===== src/rtl/hazard_ctrl_if.sv =====
// hazard_ctrl_if: ID-stage hazard inputs and pipeline control outputs of the hazard controller
interface hazard_ctrl_if #(parameter int CNT_W = 16);
    logic             id_valid;
    logic [4:0]       id_rs1;
    logic [4:0]       id_rs2;
    logic             id_uses_rs1;
    logic             id_uses_rs2;
    logic [4:0]       id_rd;
    logic             id_reg_write;
    logic             id_mem_read;
    logic             branch_taken;
    logic             pc_write;
    logic             if_id_write;
    logic             id_ex_bubble;
    logic             if_id_flush;
    logic             id_ex_flush;
    logic             ex_mem_flush;
    logic [1:0]       fwd_A;
    logic [1:0]       fwd_B;
    logic [CNT_W-1:0] stall_count;
    logic [CNT_W-1:0] flush_count;
    modport master (
        output id_valid, id_rs1, id_rs2, id_uses_rs1, id_uses_rs2, id_rd, id_reg_write, id_mem_read, branch_taken,
        input  pc_write, if_id_write, id_ex_bubble, if_id_flush, id_ex_flush, ex_mem_flush, fwd_A, fwd_B,
               stall_count, flush_count
    );
    modport slave (
        input  id_valid, id_rs1, id_rs2, id_uses_rs1, id_uses_rs2, id_rd, id_reg_write, id_mem_read, branch_taken,
        output pc_write, if_id_write, id_ex_bubble, if_id_flush, id_ex_flush, ex_mem_flush, fwd_A, fwd_B,
               stall_count, flush_count
    );
endinterface


===== src/rtl/hazard_ctrl.sv =====
// hazard_ctrl: forwarding selects, load-use stall and taken-branch flush control for the 5-stage core
module hazard_ctrl #(
    parameter int CNT_W = 16
) (
    input logic         clock,
    input logic         reset,
    hazard_ctrl_if.slave bus
);
    typedef enum logic {RUN, STALL} state_t;
    state_t           state;
    logic [4:0]       ex_rd, mem_rd;
    logic             ex_rw, ex_mr, mem_rw;
    logic [1:0]       fwd_a, fwd_b;
    logic [CNT_W-1:0] stall_cnt, flush_cnt;
    logic             ex_m1, ex_m2, mem_m1, mem_m2, load_use, stall, flush, kill;
    always_comb begin
        ex_m1    = ex_rw && ex_rd != 5'd0 && ex_rd == bus.id_rs1;
        ex_m2    = ex_rw && ex_rd != 5'd0 && ex_rd == bus.id_rs2;
        mem_m1   = mem_rw && mem_rd != 5'd0 && mem_rd == bus.id_rs1;
        mem_m2   = mem_rw && mem_rd != 5'd0 && mem_rd == bus.id_rs2;
        load_use = state == RUN && ex_mr && bus.id_valid &&
                   ((ex_m1 && bus.id_uses_rs1) || (ex_m2 && bus.id_uses_rs2));
        flush    = bus.branch_taken;
        stall    = load_use && !flush;
        kill     = stall || flush;
    end
    assign bus.pc_write     = !stall;
    assign bus.if_id_write  = !stall;
    assign bus.id_ex_bubble = stall;
    assign bus.if_id_flush  = flush;
    assign bus.id_ex_flush  = flush;
    assign bus.ex_mem_flush = flush;
    assign bus.fwd_A        = fwd_a;
    assign bus.fwd_B        = fwd_b;
    assign bus.stall_count  = stall_cnt;
    assign bus.flush_count  = flush_cnt;
    always_ff @(posedge clock or posedge reset) begin
        if (reset) begin
            state     <= RUN;
            ex_rd     <= '0;
            ex_rw     <= 1'b0;
            ex_mr     <= 1'b0;
            mem_rd    <= '0;
            mem_rw    <= 1'b0;
            fwd_a     <= 2'b00;
            fwd_b     <= 2'b00;
            stall_cnt <= '0;
            flush_cnt <= '0;
        end else begin
            state  <= stall ? STALL : RUN;
            mem_rd <= flush ? 5'd0 : ex_rd;
            mem_rw <= !flush && ex_rw;
            ex_rd  <= kill ? 5'd0 : bus.id_rd;
            ex_rw  <= !kill && bus.id_valid && bus.id_reg_write;
            ex_mr  <= !kill && bus.id_valid && bus.id_mem_read;
            // EX/MEM result is the younger one, so it wins over MEM/WB
            fwd_a  <= (kill || !bus.id_uses_rs1) ? 2'b00 : ex_m1 ? 2'b10 : mem_m1 ? 2'b01 : 2'b00;
            fwd_b  <= (kill || !bus.id_uses_rs2) ? 2'b00 : ex_m2 ? 2'b10 : mem_m2 ? 2'b01 : 2'b00;
            if (stall && !(&stall_cnt))
                stall_cnt <= stall_cnt + 1'b1;
            if (flush && !(&flush_cnt))
                flush_cnt <= flush_cnt + 1'b1;
        end
    end
endmodule


===== src/flat_wrapper.sv =====
// flat-port wrapper written by rule: the top's interface ports become plain ports
module hazard_ctrl_flat 
#(
    parameter int CNT_W = 16
)
  (clock, reset, bus_id_valid, bus_id_rs1, bus_id_rs2, bus_id_uses_rs1, bus_id_uses_rs2, bus_id_rd, bus_id_reg_write, bus_id_mem_read, bus_branch_taken, bus_pc_write, bus_if_id_write, bus_id_ex_bubble, bus_if_id_flush, bus_id_ex_flush, bus_ex_mem_flush, bus_fwd_A, bus_fwd_B, bus_stall_count, bus_flush_count);
  hazard_ctrl_if #(.CNT_W(CNT_W)) bus_i ();
  input logic clock;
  input logic reset;
  input wire logic [$bits(bus_i.id_valid)-1:0] bus_id_valid;
  input wire logic [$bits(bus_i.id_rs1)-1:0] bus_id_rs1;
  input wire logic [$bits(bus_i.id_rs2)-1:0] bus_id_rs2;
  input wire logic [$bits(bus_i.id_uses_rs1)-1:0] bus_id_uses_rs1;
  input wire logic [$bits(bus_i.id_uses_rs2)-1:0] bus_id_uses_rs2;
  input wire logic [$bits(bus_i.id_rd)-1:0] bus_id_rd;
  input wire logic [$bits(bus_i.id_reg_write)-1:0] bus_id_reg_write;
  input wire logic [$bits(bus_i.id_mem_read)-1:0] bus_id_mem_read;
  input wire logic [$bits(bus_i.branch_taken)-1:0] bus_branch_taken;
  output wire logic [$bits(bus_i.pc_write)-1:0] bus_pc_write;
  output wire logic [$bits(bus_i.if_id_write)-1:0] bus_if_id_write;
  output wire logic [$bits(bus_i.id_ex_bubble)-1:0] bus_id_ex_bubble;
  output wire logic [$bits(bus_i.if_id_flush)-1:0] bus_if_id_flush;
  output wire logic [$bits(bus_i.id_ex_flush)-1:0] bus_id_ex_flush;
  output wire logic [$bits(bus_i.ex_mem_flush)-1:0] bus_ex_mem_flush;
  output wire logic [$bits(bus_i.fwd_A)-1:0] bus_fwd_A;
  output wire logic [$bits(bus_i.fwd_B)-1:0] bus_fwd_B;
  output wire logic [$bits(bus_i.stall_count)-1:0] bus_stall_count;
  output wire logic [$bits(bus_i.flush_count)-1:0] bus_flush_count;
  assign bus_i.id_valid = bus_id_valid;
  assign bus_i.id_rs1 = bus_id_rs1;
  assign bus_i.id_rs2 = bus_id_rs2;
  assign bus_i.id_uses_rs1 = bus_id_uses_rs1;
  assign bus_i.id_uses_rs2 = bus_id_uses_rs2;
  assign bus_i.id_rd = bus_id_rd;
  assign bus_i.id_reg_write = bus_id_reg_write;
  assign bus_i.id_mem_read = bus_id_mem_read;
  assign bus_i.branch_taken = bus_branch_taken;
  assign bus_pc_write = bus_i.pc_write;
  assign bus_if_id_write = bus_i.if_id_write;
  assign bus_id_ex_bubble = bus_i.id_ex_bubble;
  assign bus_if_id_flush = bus_i.if_id_flush;
  assign bus_id_ex_flush = bus_i.id_ex_flush;
  assign bus_ex_mem_flush = bus_i.ex_mem_flush;
  assign bus_fwd_A = bus_i.fwd_A;
  assign bus_fwd_B = bus_i.fwd_B;
  assign bus_stall_count = bus_i.stall_count;
  assign bus_flush_count = bus_i.flush_count;
  hazard_ctrl #(.CNT_W(CNT_W)) u_core (.clock(clock), .reset(reset), .bus(bus_i));
endmodule

===== config.mk =====
export PLATFORM = ihp-sg13g2
export DESIGN_NAME = hazard_ctrl_flat
export DESIGN_NICKNAME = d
export VERILOG_FILES = /design/src/rtl/hazard_ctrl_if.sv /design/src/rtl/hazard_ctrl.sv /design/src/flat_wrapper.sv
export SDC_FILE = /design/constraint.sdc
export NUM_CORES = 1
export LEC_CHECK = 0
export BUFFER_PORTS_ARGS = -buffer_cell sg13g2_buf_2
export CAP_MARGIN = 20
export CORE_MARGIN = 17
export CORE_UTILIZATION = 46
export CTS_CLUSTER_SIZE = 5
export DETAILED_ROUTE_END_ITERATION = 10
export PLACE_DENSITY_LB_ADDON = 0.05
export SKIP_CTS_REPAIR_TIMING = 1
export SLEW_MARGIN = 10
export SYNTH_ARGS = -nofsm -noshare
export SYNTH_HDL_FRONTEND = slang
export SYNTH_SLANG_ARGS = --single-unit

===== constraint.sdc =====
create_clock -name clock -period 3.3 [get_ports clock]
set_input_delay 0.66 -clock clock [delete_from_list [all_inputs] [get_ports clock]]
set_output_delay 0.66 -clock clock [all_outputs]
set_load 0.02 [all_outputs]

Word level (Yosys, flattened, before mapping)
Cells that the tools add are included.
{"block": "op_classes", "bitwise": 1, "addsub": 2, "n_reduce_logical": 33, "muxes": 9, "n_eq_ne": 4}
{"cell": "$add A16 B1 Y16 const B", "count": 2}
{"cell": "$reduce_and A16 Y1", "count": 2}
{"cell": "$eq A5 B5 Y1", "count": 4}
{"cell": "$logic_and A1 B1 Y1", "count": 18}
{"cell": "$mux W5", "count": 2}
{"cell": "$reduce_bool A5 Y1", "count": 2}
{"cell": "$mux W2", "count": 4}
{"cell": "$logic_not A1 Y1", "count": 7}
{"cell": "$logic_or A1 B1 Y1", "count": 4}
{"cell": "$mux W1", "count": 3}
{"cell": "$not A1 Y1", "count": 1}
{"block": "totals", "input_bits": 23, "ff_bits": 50, "output_inout_bits": 42}

Depth between registers and ports, before layout
Gate-level depths: netlist of the first run.
{"block": "depth", "depth_word": 11, "mapped_depth": 9, "ltp_nobuf": 6}

Worst setup path before layout of the first run
OpenSTA, ideal clock, no wires.
{"block": "synth_timing", "path_kind": "input to output", "startpoint": "input port bus_id_rs1[1]", "endpoint": "output port bus_pc_write", "t_arrival_ps": 1392, "required_ps": 2640, "path_slack_ps": 1248, "path_stages": 7, "n_path_buf": 3, "cell_sequence": "xnor2_1 > nand3_1 > nor4_2 > o21ai_1 > buf_4 > buf_16 > buf_1"}
{"block": "synth_via", "elab_chain_len": 7}
{"item": "from (decl)", "line": "flat_wrapper.sv:11", "text": "input wire logic [$bits(bus_i.id_rs1)-1:0] bus_id_rs1;"}
{"item": "$eq A5 B5 Y1", "line": "hazard_ctrl.sv:17", "text": "ex_m1 = ex_rw && ex_rd != 5'd0 && ex_rd == bus.id_rs1;"}
{"item": "$logic_and A1 B1 Y1", "line": "hazard_ctrl.sv:17"}
{"item": "$logic_and A1 B1 Y1", "line": "hazard_ctrl.sv:22", "text": "((ex_m1 && bus.id_uses_rs1) || (ex_m2 && bus.id_uses_rs2));"}
{"item": "$logic_or A1 B1 Y1", "line": "hazard_ctrl.sv:22"}
{"item": "$logic_and A1 B1 Y1", "line": "hazard_ctrl.sv:21", "text": "load_use = state == RUN && ex_mr && bus.id_valid &&"}
{"item": "$logic_and A1 B1 Y1", "line": "hazard_ctrl.sv:24", "text": "stall = load_use && !flush;"}
{"item": "$logic_not A1 Y1"}
{"item": "to (decl)", "line": "flat_wrapper.sv:19", "text": "output wire logic [$bits(bus_i.pc_write)-1:0] bus_pc_write;"}
Every way passes these cells.

Worst setup path in the final report of the first run
{"block": "layout_timing", "startpoint": "input port bus_id_rs1[1]", "endpoint": "output port bus_if_id_write"}
{"block": "layout_via", "elab_chain_len": 7}
{"item": "$eq A5 B5 Y1", "line": "hazard_ctrl.sv:17"}
{"item": "$logic_and A1 B1 Y1", "line": "hazard_ctrl.sv:17"}
{"item": "$logic_and A1 B1 Y1", "line": "hazard_ctrl.sv:22"}
{"item": "$logic_or A1 B1 Y1", "line": "hazard_ctrl.sv:22"}
{"item": "$logic_and A1 B1 Y1", "line": "hazard_ctrl.sv:21"}
{"item": "$logic_and A1 B1 Y1", "line": "hazard_ctrl.sv:24"}
{"item": "$logic_not A1 Y1", "line": "hazard_ctrl.sv:28", "text": "assign bus.if_id_write = !stall;"}
{"item": "to (decl)", "line": "flat_wrapper.sv:20", "text": "output wire logic [$bits(bus_i.if_id_write)-1:0] bus_if_id_write;"}
Every way passes these cells.

==> qor.csv, run 1 <==
metric,value,unit
Setup WS post-layout,0.964,ns
Longest Clk Path Bufs,2,
Die Wd,132,µm
"Req. time, crit path",2.64,ns
# rows,25,
Compound-Gate Fraction of Synth Area,2.27,%
Hold Path Class,flop to flop,
vias,1682,
startpoint types,primary input,
slew margin rel.,80.9,%
sum of negative setup slack,0,ns
I/O Pins,65,
Iteration-0 DRC Markers,65,
overall fraction of global-route tracks in use,5.86,%
CP Max Fanout,8,
Yosys reg bits,50,
Core Region,9160,µm²
XOR/XNOR share of the synthesized area,14.9,%
R2R cell count,7,
Initial Util,47.9,%
final wirelength,7.18,mm
max cap viols,0,
Util after Layout,55.4,%
HPWL after DPL,5.67,mm
fmax,428,MHz
GPL Wtd Cong,0.486,
Final Net Count,323,
ANT cells,0,
later-pin clock latency in the skew report,0.23,ns
Hold Path Depth,1,
Syn Area/Cell,19.7,µm²
TritonCTS clock tree,built,
post-place setup slack,0.941,ns
# Taps,0,
RSZ-0062 raised after global routing,false,
Hold Startpoint,u_core.ex_rw,
hold slack,0.285,ns
status,completed,
port bufs,64,
Worst EP arrival,1.68,ns
CTS Root Cell,buf_4,
Hold EP,u_core.mem_rw,
most frequent cells in the layout,"buf_2 (64), dfrbpq_1 (50), xnor2_1 (25)",
Via density,5.53,
clk sinks,50,
multiplexer share of the synthesized area,0.414,%
Critical R2R Capture,u_core.bus.stall_count[9],
largest family of logic cells by synthesized area,simple AND/OR/NAND/NOR gates,
Mapped Cells,223,
pins over their fanout limit,0,
Yosys Warn Count,1,
Hold Fails Final Rpt,0,
Setup Viol. Count Final,0,
WS Path Type,primary input to output port,
Total Power,1.27,mW
largest net degree at the start of global routing,9,
leakage,279,nW
Simple-Gate Fraction of Synth Area,21.9,%
Tmin final,2.34,ns
worst r2r src,u_core.bus.stall_count[2],
synthesized net count,246,
"most common cell after layout, fill and taps aside",buf_2,
initial antenna violation count,0,
first drt pass iteration count,4,
Pins Over Slew Limit,0,
Worst Max-Slew Pin Slew,0.478,ns
CP Capture Type,output port,
WL/cell,23.6,µm
post-synthesis sequential area ratio,55.9,%
Die Y,132,µm
"Distinct cells, synth",31,
clk_skew,0.00465,ns
period utilisation layout,70.8,%
drc violations,0,
Pwr Density,251,nW/µm²
first-pass GRT wire length,11.2,mm
vias in the first global route,1723,
CTS buffer count,9,
Worst-path clk slew,0.05,ns
Max rail drop VDD,2.11,mV
total grt overflow,0,
flop-to-flop setup slack,1.51,ns
H-tree depth,3,
share of layout cells above drive strength 1,26.3,%
Synth Flop Type,dfrbpq_1,
area grow syn2layout,15.7,%
Die Footprint,17300,µm²
Synth Cell Area,4390,µm²
post-route ant nets,0,
logic make-up (layout without fill, tap and decap cells):
kind of cell | count (synthesis) | count (layout)
AND/OR/NAND/NOR | 96 | 96
flip-flops | 50 | 50
XOR/XNOR | 45 | 45
buffers and inverters | 21 | 102
AO/OA/AOI/OAI | 10 | 10
multiplexers | 1 | 1
power by group:
part,internal (mW),switching [mW]
Sequential,0.867,0.0313
Clock,0.106,0.130
Combinational,0.0610,0.0746
how the worst max path moves through the flow:
stage                         start              end  slack [ns]  depth (start not counted)
floorplan             bus_id_rs1[1]     bus_pc_write        1.25                          7
global placement      bus_id_rs1[1]  bus_if_id_write        0.98                          7
detailed placement    bus_id_rs1[1]  bus_if_id_write        0.94                          7
CTS                   bus_id_rs1[1]  bus_if_id_write        0.94                          7
global route        u_core.ex_rd[2]  bus_if_id_write        0.84                          6
finish                bus_id_rs1[1]  bus_if_id_write        0.96                          7
area by class of cell:
class                      count  area (µm²)
clock inverter                 6        32.7
timing repair buffer          76         668
sequential                    50        2450
multi-input combinational    152        1730
fill                         508        4090
clock buffer                   9         131
inverter                      11        61.7
per-stage QoR:
step                instances  instance area (µm²)
floorplan                 223                 4390
global route              304                 5070
global placement          289                 4910
finish                    304                 5070
detailed placement        289                 4910
CTS                       304                 5070
cells in the mapped netlist (all sizes together) (3+ instances only):
cell,n,share of area [%]
dfrbpq,50,56
xnor2,25,8.3
xor2,20,6.6
nand2,14,2.3
nor4,14,4.2
nor3,13,3.0
inv,11,1.4
and2,10,2.1
buf,10,3.3
nor2b,10,2.2
nand3,9,1.9
nor2,8,1.3
nand4,6,1.5
and3,4,1.2
o21ai,4,0.83
a21oi,3,0.62
or3,3,0.87
per-layer routing:
layer | wire length (µm) | share of wire (%) | up-vias | GRT usage [%]
Metal1 | - | - | 946 | -
Metal2 | 4100 | 57 | 721 | 16.0
Metal3 | 3020 | 42 | 15 | 8.41
Metal4 | 60 | 0.84 | 0 | 0
Metal5 | 0 | 0 | - | 0
critical path, cell delays in order:
cell     delay (ns)
buf_2          0.07
xnor2_1        0.08
nand3_1        0.15
nor4_2         0.21
o21ai_1        0.18
buf_1          0.19
buf_2          0.13
flip-flops by register name, indices dropped and copies added, names as in the netlist:
signal / cells
u_core.state: 1
u_core.ex_rd: 5
u_core.bus.stall_count: 16
u_core.bus.fwd_B: 2
u_core.bus.flush_count: 16
u_core.ex_mr: 1
u_core.mem_rd: 5
u_core.mem_rw: 1
u_core.ex_rw: 1
u_core.bus.fwd_A: 2
(Power assumes the default switching activity.)
==> run 2, diff against run 1 <==
--- a/config.mk
+++ b/config.mk
@@ -5,6 +5,7 @@
 export SDC_FILE = /design/constraint.sdc
 export NUM_CORES = 1
 export LEC_CHECK = 0
+export ABC_AREA = 1
 export BUFFER_PORTS_ARGS = -buffer_cell sg13g2_buf_2
 export CAP_MARGIN = 20
 export CORE_MARGIN = 17
==> constraint.sdc (replaced) <==
create_clock -name clock -period 2.01 [get_ports clock]
set_input_delay 0.402 -clock clock [delete_from_list [all_inputs] [get_ports clock]]
set_output_delay 0.402 -clock clock [all_outputs]
set_load 0.02 [all_outputs]
==> run 2 against run 1 <==
  * Final cell count up 29%
  * First-iteration DRC count up 89%
  * Clock power up 64%
  * Global-route usage up 0.65 points
  * Sequential power up 61%
  * Worst setup slack worse by 0.72 ns
  * Clock skew about the same
  * Via count up 25%
  * Critical path depth unchanged
==> qor.csv, run 2 <==
metric,value,unit,change
vias in the first global route,2237,,+30%
Hold EP,u_core.mem_rw,,
clk_skew,0.00504,ns,+0.000389 ns
GPL Wtd Cong,0.487,,+0.16%
Mapped Cells,297,,+33%
"Req. time, crit path",1.61,ns,-1.03 ns
"Distinct cells, synth",25,,-19%
Via density,5.36,,-3.1%
Initial Util,48.0,%,+0.15 points
CP Max Fanout,8,,unchanged
drc violations,0,,unchanged
startpoint types,flop,,
share of layout cells above drive strength 1,26.1,%,-0.23 points
first-pass GRT wire length,13.6,mm,+21%
Worst-path clk slew,0.05,ns,about the same
"slowest stage cell, crit path",dfrbpq_1,,
Final Net Count,410,,+27%
max cap viols,0,,unchanged
final wirelength,8.51,mm,+19%
cell accounting for the most synthesized area,dfrbpq_1,,
Hold Startpoint,u_core.ex_rw,,
initial antenna violation count,0,,unchanged
# Taps,0,,unchanged
clk sinks,50,,unchanged
Hold Path Depth,1,,unchanged
CP Capture Type,output port,,
Max rail drop VDD,3.14,mV,+49%
# rows,26,,+4.0%
Hold Fails Final Rpt,0,,unchanged
Synth Flop Type,dfrbpq_1,,
Slowest Stage Delay on Critical Path,0.23,ns,+0.02 ns
slew margin rel.,90.3,%,+9.4 points
first drt pass iteration count,4,,unchanged
post-route ant nets,0,,unchanged
RSZ-0062 raised after global routing,false,,
Tmin final,1.76,ns,
Synth Cell Area,4780,µm²,+9.0%
Die Footprint,18500,µm²,+6.6%
CTS buffer count,9,,unchanged
most frequent cells in the layout,"buf_2 (68), nand2_1 (62), dfrbpq_1 (50)",,
Yosys Warn Count,1,,unchanged
Yosys reg bits,50,,unchanged
worst r2r src,u_core.bus.flush_count[1],,
Metal3 routed WL,3.67,mm,+21%
total grt overflow,0,,unchanged
I/O Pins,65,,unchanged
Area contributors post-synth,"dfrbpq_1 (51%), nand2_1 (9.4%), xnor2_1 (7.6%)",,
CP cell instances,xnor2_1 > nand3_1 > nor4_1 > nand2_1 > a21oi_1 > buf_2 > buf_2,,
Core Region,9950,µm²,+8.6%
TritonCTS clock tree,built,,
Die Y,136,µm,+3.3%
H-tree depth,3,,unchanged
Setup WS post-layout,0.245,ns,-0.718 ns
post-synthesis sequential area ratio,51.3,%,-4.6 points
Post-Place Cells,375,,+30%
"most common cell after layout, fill and taps aside",buf_2,,
overall fraction of global-route tracks in use,6.51,%,+0.65 points
Syn Area/Cell,16.1,µm²,-18%
R2R cell count,15,,+8
Storage cell area,2450,µm²,unchanged
status,completed,,
top cell type's share of synthesized area,51.3,%,-4.6 points
Hold Path Class,flop to flop,,
Worst Max-Slew Pin Slew,0.242,ns,-0.236 ns
Critical R2R Capture,u_core.bus.flush_count[3],,
fill count,586,,+15%
DP Area,5440,µm²,+11%
ANT cells,0,,unchanged
Setup Viol. Count Final,0,,unchanged
largest net degree at the start of global routing,9,,unchanged
vias,2096,,+25%
design area,5610,µm²,+11%
area grow syn2layout,17.4,%,
post-place setup slack,0.159,ns,-0.782 ns
Commonest cells post-synth,"nand2_1 (62), dfrbpq_1 (50), nand3_1 (33)",,
Post-Layout Cell Count,391,,+29%
WS Path Type,flop to output port,,
Pins Over Slew Limit,0,,unchanged
Pwr Density,365,nW/µm²,+46%
fmax,567,MHz,
Die Wd,136,µm,+3.3%
pins over their fanout limit,0,,unchanged
leakage,292,nW,+4.6%
Metal4 wire len,145,µm,+140%
top-count cell post-synth,nand2_1,,
Multi-input gate area,2100,µm²,+21%
Worst EP arrival,1.36,ns,-0.32 ns
Iteration-0 DRC Markers,123,,+89%
HPWL after DPL,6.90,mm,+22%
sum of negative setup slack,0,ns,unchanged
port bufs,64,,unchanged
Longest Clk Path Bufs,2,,unchanged
WL/cell,21.8,µm,-7.8%
flop-to-flop setup slack,0.25,ns,-1.26 ns
WL Metal2,4.69,mm,+15%
CTS Root Cell,buf_4,,
synthesized net count,320,,+30%
most frequent CP cell,buf_2,,
later-pin clock latency in the skew report,0.23,ns,about the same
period utilisation layout,87.8,%,
run 2: cell count changes after synthesis, moves of 3 or more:
| cell | before | now |
|---|---|---|
| buf_1 | 5 | 8 |
| nand3_1 | 9 | 33 |
| nand2_2 | 0 | 17 |
| nor4_2 | 3 | 0 |
| and2_1 | 10 | 1 |
| or3_1 | 3 | 0 |
| nor2b_2 | 1 | 5 |
| nor4_1 | 11 | 4 |
| xor2_1 | 20 | 12 |
| nor2_1 | 8 | 16 |
| nor3_1 | 11 | 6 |
| inv_1 | 10 | 21 |
| nand2_1 | 14 | 62 |
run 2: through the flow:
stage / hold slack (ns) / total power [mW] / utilization [%]
6_report: 0.287 / 2.05 / 56.4
2_1_floorplan: 0.258 / 1.61 / -
5_1_grt: 0.302 / 2.13 / 56.4
3_3_place_gp: 0.272 / 1.68 / 54.6
3_5_place_dp: 0.278 / 1.69 / 54.6
4_1_cts: 0.293 / 2.07 / 56.3
run 2: logic make-up after synthesis:
| kind of cell | Yosys count | synth area share [%] |
|---|---|---|
| AND/OR/NAND/NOR | 170 | 31.4 |
| XOR/XNOR | 37 | 11.2 |
| flip-flops | 50 | 51.3 |
| buffers and inverters | 33 | 4.78 |
| AO/OA/AOI/OAI | 7 | 1.33 |
run 2: final cells by class:
class	instances	share of cell area (%)
clock buffer	9	2.33
multi-input combinational	214	37.4
timing repair buffer	91	14.0
sequential	50	43.6
clock inverter	6	0.582
inverter	21	2.04
run 2: layer usage:
metal	GRT usage, %	vias up	part of all wire, %
Metal2	16.5	906	55
Metal5	0	-	0
Metal4	0	0	1.7
Metal1	-	1168	-
Metal3	10.3	22	43
run 2: critical path, delay by kind of cell, from the launching register on:
family	cells	cell delay, ns
compound gates	1	0.11
flops	1	0.23
simple gates	3	0.42
buf+inv	2	0.26
xor+xnor	1	0.11
run 2: how the worst max path moves through the flow:
stage | startpoint | to | cells after the start
finish | u_core.ex_rd[0] | bus_id_ex_bubble | 7
CTS | u_core.bus.flush_count[1] | u_core.bus.flush_count[3] | 15
global route | u_core.bus.flush_count[1] | u_core.bus.flush_count[3] | 15
global placement | u_core.bus.flush_count[1] | u_core.bus.flush_count[8] | 15
floorplan | bus_id_rs1[0] | bus_pc_write | 7
detailed placement | u_core.bus.flush_count[1] | u_core.bus.flush_count[3] | 15
run 2: power by group:
part | total [mW] | internal, mW | switching [mW]
clock | 0.388 | 0.174 | 0.214
combinational | 0.213 | 0.108 | 0.105
sequential | 1.45 | 1.41 | 0.0443
total | 2.05 | 1.69 | 0.363
==> run 3, diff against run 2 <==
--- a/config.mk
+++ b/config.mk
@@ -8,8 +8,10 @@
 export ABC_AREA = 1
 export BUFFER_PORTS_ARGS = -buffer_cell sg13g2_buf_2
 export CAP_MARGIN = 20
+export CELL_PAD_IN_SITES_DETAIL_PLACEMENT = 0
+export CELL_PAD_IN_SITES_GLOBAL_PLACEMENT = 1
 export CORE_MARGIN = 17
-export CORE_UTILIZATION = 46
+export CORE_UTILIZATION = 39
 export CTS_CLUSTER_SIZE = 5
 export DETAILED_ROUTE_END_ITERATION = 10
 export PLACE_DENSITY_LB_ADDON = 0.05
==> constraint.sdc (replaced) <==
create_clock -name clock -period 2.01 [get_ports clock]
set_input_delay 0.1005 -clock clock [delete_from_list [all_inputs] [get_ports clock]]
set_output_delay 0.1005 -clock clock [all_outputs]
set_load 0.02 [all_outputs]
==> run 3 against run 2 <==
  * Sequential share of layout area down 0.63 points
  * Fmax decreased by 1.5%
  * Design area rose by 1.6%
  * Via count down 1.6%
  * Critical path depth increased by 5
  * Critical path type is now flop to flop
==> qor.csv, run 3 (synthesis results as in run 2) <==
metric,value,unit,change
hold slack,0.0236,ns,-0.264 ns
pins over their fanout limit,0,,unchanged
WL/cell,21.8,µm,+0.20%
Crit path buffers/inverters,2,,unchanged
Storage cell area,2450,µm²,+0.15%
crit-path leading delay family,simple AND/OR/NAND/NOR gates,,
Setup Viol. Count Final,0,,unchanged
CP Max Fanout,6,,-2
Slowest Stage Delay on Critical Path,0.26,ns,+0.03 ns
startpoint types,flop,,
first-pass GRT wire length,13.9,mm,+2.2%
Hold Fails Final Rpt,0,,unchanged
Core Region,11700,µm²,+17%
sum of negative setup slack,0,ns,unchanged
Psw,373,µW,+2.7%
leakage,393,nW,+35%
flop-to-flop setup slack,0.22,ns,-0.03 ns
HPWL after DPL,6.82,mm,-1.2%
CP cell instances,nand2_2 > nor3_2 > nand4_1 > nor3_2 > nand4_1 > nor3_2 > nand3_1 > buf_2 > buf_1 > nand2_1 > nand2_1 > nand2_1,,
# rows,28,,+7.7%
GPL Wtd Cong,0.505,,+3.7%
Tmin final,1.79,ns,+0.0266 ns
clk sinks,50,,unchanged
Hold Path Class,primary input to flop,,
Longest Clk Path Bufs,2,,unchanged
Die Wd,145,µm,+6.5%
I/O Pins,65,,unchanged
Pint,1.69,mW,+0.40%
status,completed,,
vias in the first global route,2215,,-0.98%
Gate power share,11.2,%,+0.8 points
drc violations,0,,unchanged
CP Capture Type,flop,,
"most common cell after layout, fill and taps aside",buf_2,,
area grow syn2layout,19.3,%,
fill count,737,,+26%
Pwr Density,363,nW/µm²,-0.80%
clock power share,19.0,%,about the same
Initial Util,40.9,%,-7.1 points
Die Y,145,µm,+6.5%
fmax,558,MHz,-1.5%
Max rail drop VDD,11.9,mV,+280%
Final Net Count,417,,+1.7%
share of layout cells above drive strength 1,25.9,%,-0.21 points
Pins Over Slew Limit,0,,unchanged
slew margin rel.,90.7,%,+0.40 points
first drt pass iteration count,5,,+1
initial antenna violation count,0,,unchanged
Multi-input gate area,2110,µm²,+0.35%
WS Path Type,flop to flop,,
Post-Layout Cell Count,398,,+1.8%
Worst EP arrival,1.91,ns,+0.55 ns
CTS Root Cell,buf_4,,
port bufs,64,,unchanged
RSZ-0062 raised after global routing,false,,
"slowest stage cell, crit path",nand4_1,,
CTS buffer count,9,,unchanged
Post-Place Cells,373,,-0.53%
TritonCTS clock tree,built,,
period utilisation layout,89.1,%,+1.3 points
vias,2063,,-1.6%
Flop pwr share,69.8,%,-0.9 points
sw frac,18.0,%,+0.33 points
H-tree depth,3,,unchanged
Iteration-0 DRC Markers,90,,-27%
Die Footprint,20900,µm²,+13%
total grt overflow,0,,unchanged
Via density,5.18,,-3.3%
later-pin clock latency in the skew report,0.23,ns,about the same
clk_skew,0.00281,ns,-0.00222 ns
# Taps,0,,unchanged
most frequent cells in the layout,"buf_2 (65), nand2_1 (62), dfrbpq_1 (48)",,
Worst Max-Slew Pin Slew,0.232,ns,-0.00993 ns
post-route ant nets,0,,unchanged
final wirelength,8.68,mm,+2.0%
Worst-path clk slew,0.05,ns,about the same
largest net degree at the start of global routing,9,,unchanged
overall fraction of global-route tracks in use,5.77,%,-0.74 points
ANT cells,0,,unchanged
max cap viols,0,,unchanged
"Req. time, crit path",2.12,ns,+0.51 ns
==> run 3: routing by layer <==
layer	GRT usage [%]	vias up	routed length (µm)
Metal4	0	0	71
Metal5	0	-	0
Metal3	9.08	16	3730
Metal1	-	1182	-
Metal2	14.7	865	4870
==> run 3: area by class of cell <==
cell class,count,area share [%]
clock buffer,9,2.29
clock inverter,6,0.573
inverter,21,2.00
multi-input combinational,214,37.0
sequential,50,43.0
timing repair buffer,98,15.1
==> run 3: path summary, 6_finish.rpt <==
check / start / endpoint / cells past startpoint
setup / recovery: u_core.bus.stall_count[0] / u_core.bus.stall_count[13] / 12
hold / removal: bus_id_rd[1] / u_core.ex_rd[1] / 2
setup reg to reg: u_core.bus.stall_count[0] / u_core.bus.stall_count[13] / 12
hold reg to reg: u_core.ex_rw / u_core.mem_rw / 1
max in group asynchronous: reset / u_core.bus.stall_count[11] / 4
min in group asynchronous: reset / u_core.bus.stall_count[1] / 2
==> run 3: power groups by stage <==
stage               logic (mW)  registers (mW)  clock network (mW)
floorplan                0.118            1.49                   0
global placement         0.235            1.46                   0
detailed placement       0.233            1.46                   0
CTS                      0.234            1.44               0.409
global route             0.257            1.45               0.452
finish                   0.232            1.44               0.393
==> run 3: through the flow <==
| step | area (µm²) | utilization (%) | power (mW) | worst slack [ns] |
|---|---|---|---|---|
| 2_1_floorplan | 4780 | - | 1.61 | 0.367 |
| 3_3_place_gp | 5440 | 46.5 | 1.70 | 0.0878 |
| 3_5_place_dp | 5440 | 46.5 | 1.70 | 0.102 |
| 4_1_cts | 5600 | 47.9 | 2.09 | 0.0807 |
| 5_1_grt | 5700 | 48.8 | 2.16 | 0.0186 |
| 6_report | 5700 | 48.8 | 2.07 | 0.218 |
==> run 3: worst reg2reg max path, stage delays in order (launching register included) <==
cell and delay, ns:
dfrbpq_2 0.22, nand2_2 0.08, nor3_2 0.09, nand4_1 0.17
nor3_2 0.18, nand4_1 0.26, nor3_2 0.15, nand3_1 0.14
buf_2 0.12, buf_1 0.12, nand2_1 0.05, nand2_1 0.05
nand2_1 0.03
